`src/rtl/shreg_seq_if.sv`:
```
// rtl/shreg_seq_if.sv - control/data bundle for the sequenced shift register
// Optional rot input present only when SHREG_ROTATE_EN is defined.
interface shreg_seq_if #(
    parameter int WIDTH = 4,
    parameter int CNT_W = 3
);
    logic [WIDTH-1:0] D;
    logic             sclr;
    logic             ld;
    logic             E;
    logic             dir;
    logic             w;
    logic             start;
    logic [CNT_W-1:0] cnt;
`ifdef SHREG_ROTATE_EN
    logic             rot;
`endif
    logic [WIDTH-1:0] Q;
    logic             so;
    logic             busy;
    logic             done;

    modport master (
`ifdef SHREG_ROTATE_EN
        output rot,
`endif
        output D, sclr, ld, E, dir, w, start, cnt,
        input  Q, so, busy, done
    );

    modport slave (
`ifdef SHREG_ROTATE_EN
        input  rot,
`endif
        input  D, sclr, ld, E, dir, w, start, cnt,
        output Q, so, busy, done
    );
endinterface

```
`src/rtl/shreg_seq.sv`:
```
// rtl/shreg_seq.sv - shift register with load/clear and counted multi-shift sequences
// Define SHREG_ROTATE_EN to add the rot input (shift-out bit re-inserted instead of w).
module shreg_seq #(
    parameter int WIDTH = 4,
    parameter int CNT_W = 3
) (
    input  logic        clk,
    input  logic        reset,
    shreg_seq_if.slave  bus
);
    typedef enum logic [1:0] {
        IDLE = 2'd0,
        RUN  = 2'd1,
        FIN  = 2'd2
    } state_t;

    state_t           state, state_nx;
    logic [WIDTH-1:0] q_r, q_nx;
    logic             so_r, so_nx;
    logic [CNT_W-1:0] rem_r, rem_nx;
    logic             dir_r, dir_nx;

    logic             shift_dir;
    logic             do_shift;
    logic             ins_left, ins_right;
    logic [WIDTH-1:0] q_left, q_right;

    // Inserted bit per direction: the live serial input, or the bit leaving the other end.
`ifdef SHREG_ROTATE_EN
    assign ins_left  = bus.rot ? q_r[WIDTH-1] : bus.w;
    assign ins_right = bus.rot ? q_r[0]       : bus.w;
`else
    assign ins_left  = bus.w;
    assign ins_right = bus.w;
`endif

    assign q_left  = {q_r[WIDTH-2:0], ins_left};
    assign q_right = {ins_right, q_r[WIDTH-1:1]};

    always_ff @(posedge clk) begin
        if (reset) begin
            state <= IDLE;
            q_r   <= '0;
            so_r  <= 1'b0;
            rem_r <= '0;
            dir_r <= 1'b0;
        end else begin
            state <= state_nx;
            q_r   <= q_nx;
            so_r  <= so_nx;
            rem_r <= rem_nx;
            dir_r <= dir_nx;
        end
    end

    always_comb begin
        state_nx  = state;
        rem_nx    = rem_r;
        dir_nx    = dir_r;
        do_shift  = 1'b0;
        shift_dir = dir_r;

        if (bus.sclr && bus.E) begin
            state_nx = IDLE;
        end else begin
            case (state)
                IDLE: begin
                    if (bus.ld && bus.E) begin
                        state_nx = IDLE;
                    end else if (bus.start) begin
                        dir_nx   = bus.dir;
                        rem_nx   = bus.cnt;
                        state_nx = (bus.cnt == '0) ? FIN : RUN;
                    end else if (bus.E) begin
                        do_shift  = 1'b1;
                        shift_dir = bus.dir;
                    end
                end
                RUN: begin
                    if (bus.E) begin
                        do_shift = 1'b1;
                        rem_nx   = rem_r - CNT_W'(1);
                        if (rem_r == CNT_W'(1)) begin
                            state_nx = FIN;
                        end
                    end
                end
                FIN: begin
                    state_nx = IDLE;
                end
                default: begin
                    state_nx = IDLE;
                end
            endcase
        end
    end

    always_comb begin
        q_nx  = q_r;
        so_nx = so_r;
        if (bus.sclr && bus.E) begin
            q_nx  = '0;
            so_nx = 1'b0;
        end else if (state == IDLE && bus.ld && bus.E) begin
            q_nx = bus.D;
        end else if (do_shift) begin
            if (shift_dir) begin
                q_nx  = q_right;
                so_nx = q_r[0];
            end else begin
                q_nx  = q_left;
                so_nx = q_r[WIDTH-1];
            end
        end
    end

    assign bus.Q    = q_r;
    assign bus.so   = so_r;
    assign bus.busy = (state == RUN);
    assign bus.done = (state == FIN);
endmodule

```
`src/flat_wrapper.sv`:
```
// flat-port wrapper written by rule: the top's interface ports become plain ports
module shreg_seq_flat 
#(
    parameter int WIDTH = 4,
    parameter int CNT_W = 3
)
  (clk, reset, bus_D, bus_sclr, bus_ld, bus_E, bus_dir, bus_w, bus_start, bus_cnt, bus_Q, bus_so, bus_busy, bus_done);
  shreg_seq_if #(.WIDTH(WIDTH), .CNT_W(CNT_W)) bus_i ();
  input  logic clk;
  input  logic reset;
  input wire logic [$bits(bus_i.D)-1:0] bus_D;
  input wire logic [$bits(bus_i.sclr)-1:0] bus_sclr;
  input wire logic [$bits(bus_i.ld)-1:0] bus_ld;
  input wire logic [$bits(bus_i.E)-1:0] bus_E;
  input wire logic [$bits(bus_i.dir)-1:0] bus_dir;
  input wire logic [$bits(bus_i.w)-1:0] bus_w;
  input wire logic [$bits(bus_i.start)-1:0] bus_start;
  input wire logic [$bits(bus_i.cnt)-1:0] bus_cnt;
  output wire logic [$bits(bus_i.Q)-1:0] bus_Q;
  output wire logic [$bits(bus_i.so)-1:0] bus_so;
  output wire logic [$bits(bus_i.busy)-1:0] bus_busy;
  output wire logic [$bits(bus_i.done)-1:0] bus_done;
  assign bus_i.D = bus_D;
  assign bus_i.sclr = bus_sclr;
  assign bus_i.ld = bus_ld;
  assign bus_i.E = bus_E;
  assign bus_i.dir = bus_dir;
  assign bus_i.w = bus_w;
  assign bus_i.start = bus_start;
  assign bus_i.cnt = bus_cnt;
  assign bus_Q = bus_i.Q;
  assign bus_so = bus_i.so;
  assign bus_busy = bus_i.busy;
  assign bus_done = bus_i.done;
  shreg_seq #(.WIDTH(WIDTH), .CNT_W(CNT_W)) u_core (.clk(clk), .reset(reset), .bus(bus_i));
endmodule
```
`config.mk`:
```
export PLATFORM = asap7
export DESIGN_NAME = shreg_seq_flat
export DESIGN_NICKNAME = d
export VERILOG_FILES = /design/src/rtl/shreg_seq_if.sv /design/src/rtl/shreg_seq.sv /design/src/flat_wrapper.sv
export SDC_FILE = /design/constraint.sdc
export NUM_CORES = 1
export LEC_CHECK = 0
export BUFFER_PORTS_ARGS = -buffer_cell BUFx2_ASAP7_75t_R
export CORE_MARGIN = 1
export CORE_UTILIZATION = 54
export CORNER = BC
export CTS_CLUSTER_DIAMETER = 25
export CTS_CLUSTER_SIZE = 12
export DETAILED_ROUTE_END_ITERATION = 12
export PLACE_DENSITY_LB_ADDON = 0.12
export REMOVE_ABC_BUFFERS = 1
export SLEW_MARGIN = 20
export SYNTH_ARGS = -nofsm -noshare
export SYNTH_HDL_FRONTEND = slang
export SYNTH_SLANG_ARGS = --single-unit
```
`constraint.sdc`:
```
# times in ps, capacitances in fF
create_clock -name clk -period 250 [get_ports clk]
set_input_delay 12.5 -clock clk [delete_from_list [all_inputs] [get_ports clk]]
set_output_delay 12.5 -clock clk [all_outputs]
set_load 2 [all_outputs]
```
==> flow_summary.yaml, run 1 <==
outcome:
  status: "complete, no violations"
critical_path:
  cp.required_ps: 278
  reg2reg_to: "u_core.bus.Q[3]$_SDFFE_PP0P_"
  cp-endpoint: "u_core.bus.Q[3]$_SDFFE_PP0P_"
  crit_path_max_incr_delay_ps: 56
  worst_setup_path_start_kind: "flip-flop"
  rrSetupSlack_ps: 54
  crit_chain: "NAND2x2, OR5x1, OA211x2, AO32x1, AO21x2"
  r2r-start: "u_core.state[1]$_SDFFE_PP0P_"
  crit_fanout: 10
  startpoint: "u_core.state[1]$_SDFFE_PP0P_"
  r2r_cells: 5
  cp-end-kind: "flip-flop"
  critPathKind: "reg -> reg"
  worst_ep_arrival_time_ps: 224
  slowest_stage: "OR5x1"
timing:
  skew_ps: 2.077
  finalSetupViolations: 0
  setup_slack_ps: 53.69
  maxSlewViolCount: 0
  hold_violations: 0
  fin_crit_ps: 196.3
  fin_tns_setup_ps: 0
  slew_headroom_pct: 80.59
  period_share_pct: 78.53
  worstMarginPinSlew_ps: 62.12
  max_freq_ghz: 5.094
  rsz0062_at_grt: "no"
placement:
  dp_cells: 154
  place_ws_ps: 54.20
  placed_area_um2: 14.46
  gp_congestion: 0.4932
  io_buffers: 21
  dp_hpwl_um: 189.3
min_path:
  min-delay-path-class: "in -> reg"
  hp-start: "bus_D[2]"
  hold_path_depth: 4
synth:
  synthAdderAreaFrac_pct: 0
  synth.area.top_cells: "DFFHQNx1 (25%), OA21x2 (8.1%), OAI21x1 (5.6%), INVx1 (5.2%), NAND2x1 (4.9%)"
  ys_seq_area_share_pct: 25.46
  synth_async_sr_flop_share_pct: 0
  synth_ff_type: "DFFHQNx1"
  synth_top_area_share_pct: 25.46
  synth_area_per_cell_um2: 0.1211
  ys_seq_elements: 11
  synth.largest_area_cell: "DFFHQNx1"
  synth_comb_area_leader: "compound AO/OA/AOI/OAI gates"
  yosys_warnings: 1
  yosys.area_share.xor_xnor_pct: 0
  synthesis.area_um2: 12.60
  synth-compound-area-share_pct: 42.25
  yosys.area_share.simple_pct: 20.02
  syn-instance-count: 104
  synthDistinctLibCells: 33
drt:
  wl_per_cell_um: 1.479
  routed_wl_um: 241
  ant_nets: 0
  drcViolationCount: 0
  wl_m4_um: 27
  routed_via_density: 6.442
  wl_m3_um: 122
  first_pass_iters: 2
  num_vias: 1050
  wl_m2_um: 80
  drt-initial-drc-count: 11
floorplan:
  core_region_area_um2: 21.81
  die_area_um2: 46.64
  initial_core_util_pct: 57.75
  dieHeight_um: 6.829
  row_count: 17
  io_pins: 22
  die_w_um: 6.829
power:
  p_switching_mw: 0.06464
  power_frac_clock_pct: 23.3
  power.density_nw_per_um2: 12870
  p_sw_share_pct: 33.23
  p_seq_share_pct: 40.9
  irDropWorstVdd_v: 0.004575
  p_comb_share_pct: 35.7
  p_total_mw: 0.1945
  p_int_mw: 0.1299
  p_leak_nw: 8.601
clocking:
  htree_levels: 1
  path_clk_slew_ps: 17
  clockBufferDepth: 2
  clock_latency_ps: 31
  cts_resized: 0
  root_buffer: "BUFx2"
  cts_buffers: 3
  cts_tree: "done"
  clock-sinks: 11
global_route:
  grt_overflow: 0
  grt_pass1_wl_um: 402
  grt_pass1_vias: 1013
  grt_max_degree: 11
  grt_usage_pct: 6.967
layout:
  drive_gt1_share_pct: 44.96
  finalInstanceArea_um2: 15.12
  nFillCells: 138
  layoutNonFillerInstCount: 163
  syn2layout_area_growth_pct: 20.02
  diodes: 0
  fin_nets: 145
flow_run:
  maxCapViolCount: 0
-- placed cells by master, fill, tap and decap left out, drive strengths merged, types with 2 or more instances in the layout --
cell / n
AND3: 4
OAI21: 6
OR3: 2
NAND2: 8
AND2: 2
AO221: 4
AO22: 5
DFFHQN: 11
INV: 16
OA21: 10
BUF: 32
AO21: 7
AND4: 4
OA211: 4
AO32: 2
AOI21: 3
-- per-stage QoR --
step	utilization [%]	hold slack, ps
6_report	69.32	7.151
5_1_grt	69.32	6.128
4_1_cts	69.32	6.643
3_5_place_dp	66.31	22.54
3_3_place_gp	66.31	21.77
2_1_floorplan	-	7.234
-- critical path: cells and delay by family (launching register included) --
family / cells / cell delay [ps]
flip-flops: 1 / 46
AO/OA/AOI/OAI: 3 / 81
AND/OR/NAND/NOR: 2 / 65
-- sequential cells by signal (all words and copies together), names as in the netlist --
signal         flops
u_core.rem_r       3
u_core.state       2
u_core.dir_r       1
u_core.bus.Q       4
u_core.bus.so      1
-- cells in the mapped netlist (2+ instances only) --
| cell | instances |
|---|---|
| AND2x2 | 2 |
| AND3x1 | 4 |
| AND4x2 | 3 |
| AO21x1 | 6 |
| AO221x1 | 4 |
| AO22x1 | 4 |
| AO32x1 | 2 |
| AOI21x1 | 3 |
| BUFx2 | 3 |
| BUFx6f | 3 |
| DFFHQNx1 | 11 |
| INVx1 | 15 |
| NAND2x1 | 7 |
| OA211x2 | 4 |
| OA21x2 | 10 |
| OAI21x1 | 6 |
-- worst min path at each step --
stage,endpoint,slack (ps)
3_3_place_gp,u_core.rem_r[2]$_SDFFE_PP0P_,22
5_1_grt,u_core.bus.Q[3]$_SDFFE_PP0P_,6
6_report,u_core.bus.Q[2]$_SDFFE_PP0P_,7
4_1_cts,u_core.bus.Q[1]$_SDFFE_PP0P_,7
2_1_floorplan,u_core.rem_r[2]$_SDFFE_PP0P_,7
3_5_place_dp,u_core.rem_r[2]$_SDFFE_PP0P_,23
-- cell type report --
class,count,area [µm²],share of cell area [%]
inverters,16,0.7144,4.725
multi-input cells,70,7.844,51.88
flip-flops and latches,11,3.208,21.21
repair buffers,28,2.070,13.69
well taps,34,0.9914,6.557
clock buffers,4,0.2916,1.929
-- power by group through the flow --
stage	registers, mW	logic (mW)	clock network (mW)
6_report	0.0796	0.0695	0.0454
5_1_grt	0.0799	0.0724	0.0475
4_1_cts	0.0796	0.0694	0.0458
3_5_place_dp	0.0819	0.0675	0
3_3_place_gp	0.0819	0.0670	0
2_1_floorplan	0.0830	0.0488	0
-- cells by family (layout without fill, tap and decap cells) --
group,Yosys count,count (layout)
flops,11,11
compound gates,45,45
buf+inv,23,48
simple gates,25,25
-- layer usage --
| metal | vias up | share of wire (%) | global-route usage [%] |
|---|---|---|---|
| M1 | 430 | - | - |
| M2 | 553 | 33 | 12.73 |
| M3 | 54 | 51 | 15.16 |
| M4 | 13 | 11 | 3.908 |
| M5 | 0 | 3.7 | 2.049 |
| M6 | 0 | 0 | 0 |
| M7 | - | 0 | 0 |
-- timing repair --
action	CTS	global route
hold buffers	5	0
setup buffers	0	0
endpoints found under the hold margin	4	0
Note: power is estimated with default switching activity, not from simulation.
==> inputs of run 2 (changes only) <==
==> constraint.sdc (replaced) <==
# times in ps, capacitances in fF
create_clock -name clk -period 190 [get_ports clk]
set_input_delay 9.5 -clock clk [delete_from_list [all_inputs] [get_ports clk]]
set_output_delay 9.5 -clock clk [all_outputs]
set_load 2 [all_outputs]
==> flow_summary.yaml, run 2 (synthesized netlist as in run 1, its figures left out) <==
critical_path:
  critPathKind: "reg -> reg"
  cp-end-kind: "flip-flop"
  worst_setup_path_start_kind: "flip-flop"
  rrSetupSlack_ps: 6
  r2r_cells: 6
  cp.required_ps: 211
  crit_fanout: 6
  worst_ep_arrival_time_ps: 205
  r2r-start: "u_core.state[1]$_SDFFE_PP0P_"
  reg2reg_to: "u_core.bus.Q[2]$_SDFFE_PP0P_"
placement:
  io_buffers: 21
  gp_congestion: 0.4899
  dp_hpwl_um: 202.3
clocking:
  cts_tree: "done"
  clockBufferDepth: 2
  cts_buffers: 3
  path_clk_slew_ps: 17
  clock_latency_ps: 30
  htree_levels: 1
  clock-sinks: 11
  root_buffer: "BUFx2"
power:
  p_total_mw: 0.2583
  irDropWorstVdd_v: 0.005448
  power.density_nw_per_um2: 16730
  p_leak_nw: 9.006
layout:
  largest_reg_flops: 4
  seq_area_um2: 3.208
  syn2layout_area_growth_pct: 22.57
  layout_common_cells: "BUFx2 (30), INVx1 (15), DFFHQNx1 (11)"
  nFillCells: 127
  multi_input_area_um2: 7.902
  layout_commonest_cell: "BUFx2"
  fin_nets: 148
  drive_gt1_share_pct: 46.97
  diodes: 0
timing:
  hold_slack_ps: 5.051
  max_freq_ghz: 5.430
  worstMarginPinSlew_ps: 36.69
  hold_violations: 0
  finalSetupViolations: 0
  skew_ps: 2.012
  slew_headroom_pct: 88.53
  rsz0062_at_grt: "no"
  fin_crit_ps: 184.2
  maxSlewViolCount: 0
  period_share_pct: 96.92
  fin_tns_setup_ps: 0
min_path:
  hp-start: "bus_D[1]"
  whs_endpoint: "u_core.bus.Q[1]$_SDFFE_PP0P_"
  hold_path_depth: 4
  min-delay-path-class: "in -> reg"
global_route:
  grt_usage_pct: 7.349
  grt_pass1_wl_um: 426
  grt_max_degree: 10
  grt_pass1_vias: 1022
  grt_overflow: 0
drt:
  first_pass_iters: 4
  wl_per_cell_um: 1.512
  routed_via_density: 6.380
  drt-initial-drc-count: 12
  num_vias: 1059
  routed_wl_um: 251
  ant_nets: 0
  drcViolationCount: 0
floorplan:
  dieHeight_um: 6.829
  die_area_um2: 46.64
  initial_core_util_pct: 57.75
  io_pins: 22
  core_region_area_um2: 21.81
  row_count: 17
  die_w_um: 6.829
flow_run:
  maxCapViolCount: 0
outcome:
  status: "complete, no violations"
## run 2: changes by cell type in the layout (fill, tap and decap cells not counted)
cell / before / now
NAND2x1: 7 / 6
NAND2x2: 1 / 2
BUFx3: 2 / 5
## run 2: area by class of cell
| type | count | share of cell area (%) |
|---|---|---|
| Sequential cell | 11 | 20.77 |
| Inverter | 16 | 4.627 |
| Timing Repair Buffer | 31 | 15.11 |
| Multi-Input combinational cell | 70 | 51.18 |
| Tap cell | 34 | 6.421 |
| Clock buffer | 4 | 1.889 |
## run 2: routing by layer
metal | GRT usage, % | vias to the layer above | wire length (µm)
M3 | 14.87 | 53 | 122
M6 | 0 | 0 | 0
M7 | 0 | - | 0
M5 | 3.317 | 0 | 14
M4 | 2.383 | 15 | 21
M2 | 15.31 | 555 | 93
M1 | - | 436 | -
## run 2: how the worst max path moves through the flow
stage                            startpoint                      endpoint  slack, ps  cells past startpoint
3_5_place_dp   u_core.state[1]$_SDFFE_PP0P_  u_core.bus.Q[0]$_SDFFE_PP0P_          2                      6
6_report       u_core.state[1]$_SDFFE_PP0P_  u_core.bus.Q[2]$_SDFFE_PP0P_          6                      6
3_3_place_gp   u_core.state[1]$_SDFFE_PP0P_  u_core.bus.Q[0]$_SDFFE_PP0P_          5                      6
5_1_grt        u_core.state[1]$_SDFFE_PP0P_  u_core.bus.Q[2]$_SDFFE_PP0P_          2                      6
2_1_floorplan  u_core.state[1]$_SDFFE_PP0P_  u_core.bus.Q[3]$_SDFFE_PP0P_        -16                      5
4_1_cts        u_core.state[0]$_SDFFE_PP0P_                      bus_busy          3                      6
## run 2: where the power goes
part           total, mW  switching [mW]  internal (mW)
combinational     0.0948          0.0474         0.0474
clock             0.0584          0.0305         0.0280
sequential         0.105         0.00742         0.0976
## run 2: worst max-delay path, cell delays in order (launching register included)
cell and delay (ps):
DFFHQNx1 47, NAND2x2 10, OR5x1 47, BUFx3 23, OA21x2 17, AO221x1 22
AOI21x1 9
## run 2: repair_timing
| item | 4_1_cts | 5_1_grt |
|---|---|---|
| endpoints found under the setup margin | 0 | 1 |
| endpoints found under the hold margin | 5 | 0 |
| gates resized for setup | 0 | 1 |
| setup buffers | 0 | 0 |
| hold buffers | 5 | 0 |
## run 2: stage by stage
stage / area, µm² / utilization, % / instances / setup WS [ps]
6_report: 15.44 / 70.79 / 166 / 5.846
5_1_grt: 15.44 / 70.79 / 166 / 2.250
4_1_cts: 15.38 / 70.52 / 166 / 2.824
3_5_place_dp: 14.73 / 67.51 / 157 / 1.775
3_3_place_gp: 14.73 / 67.51 / 157 / 5.361
2_1_floorplan: 11.77 / - / 97 / -16.28
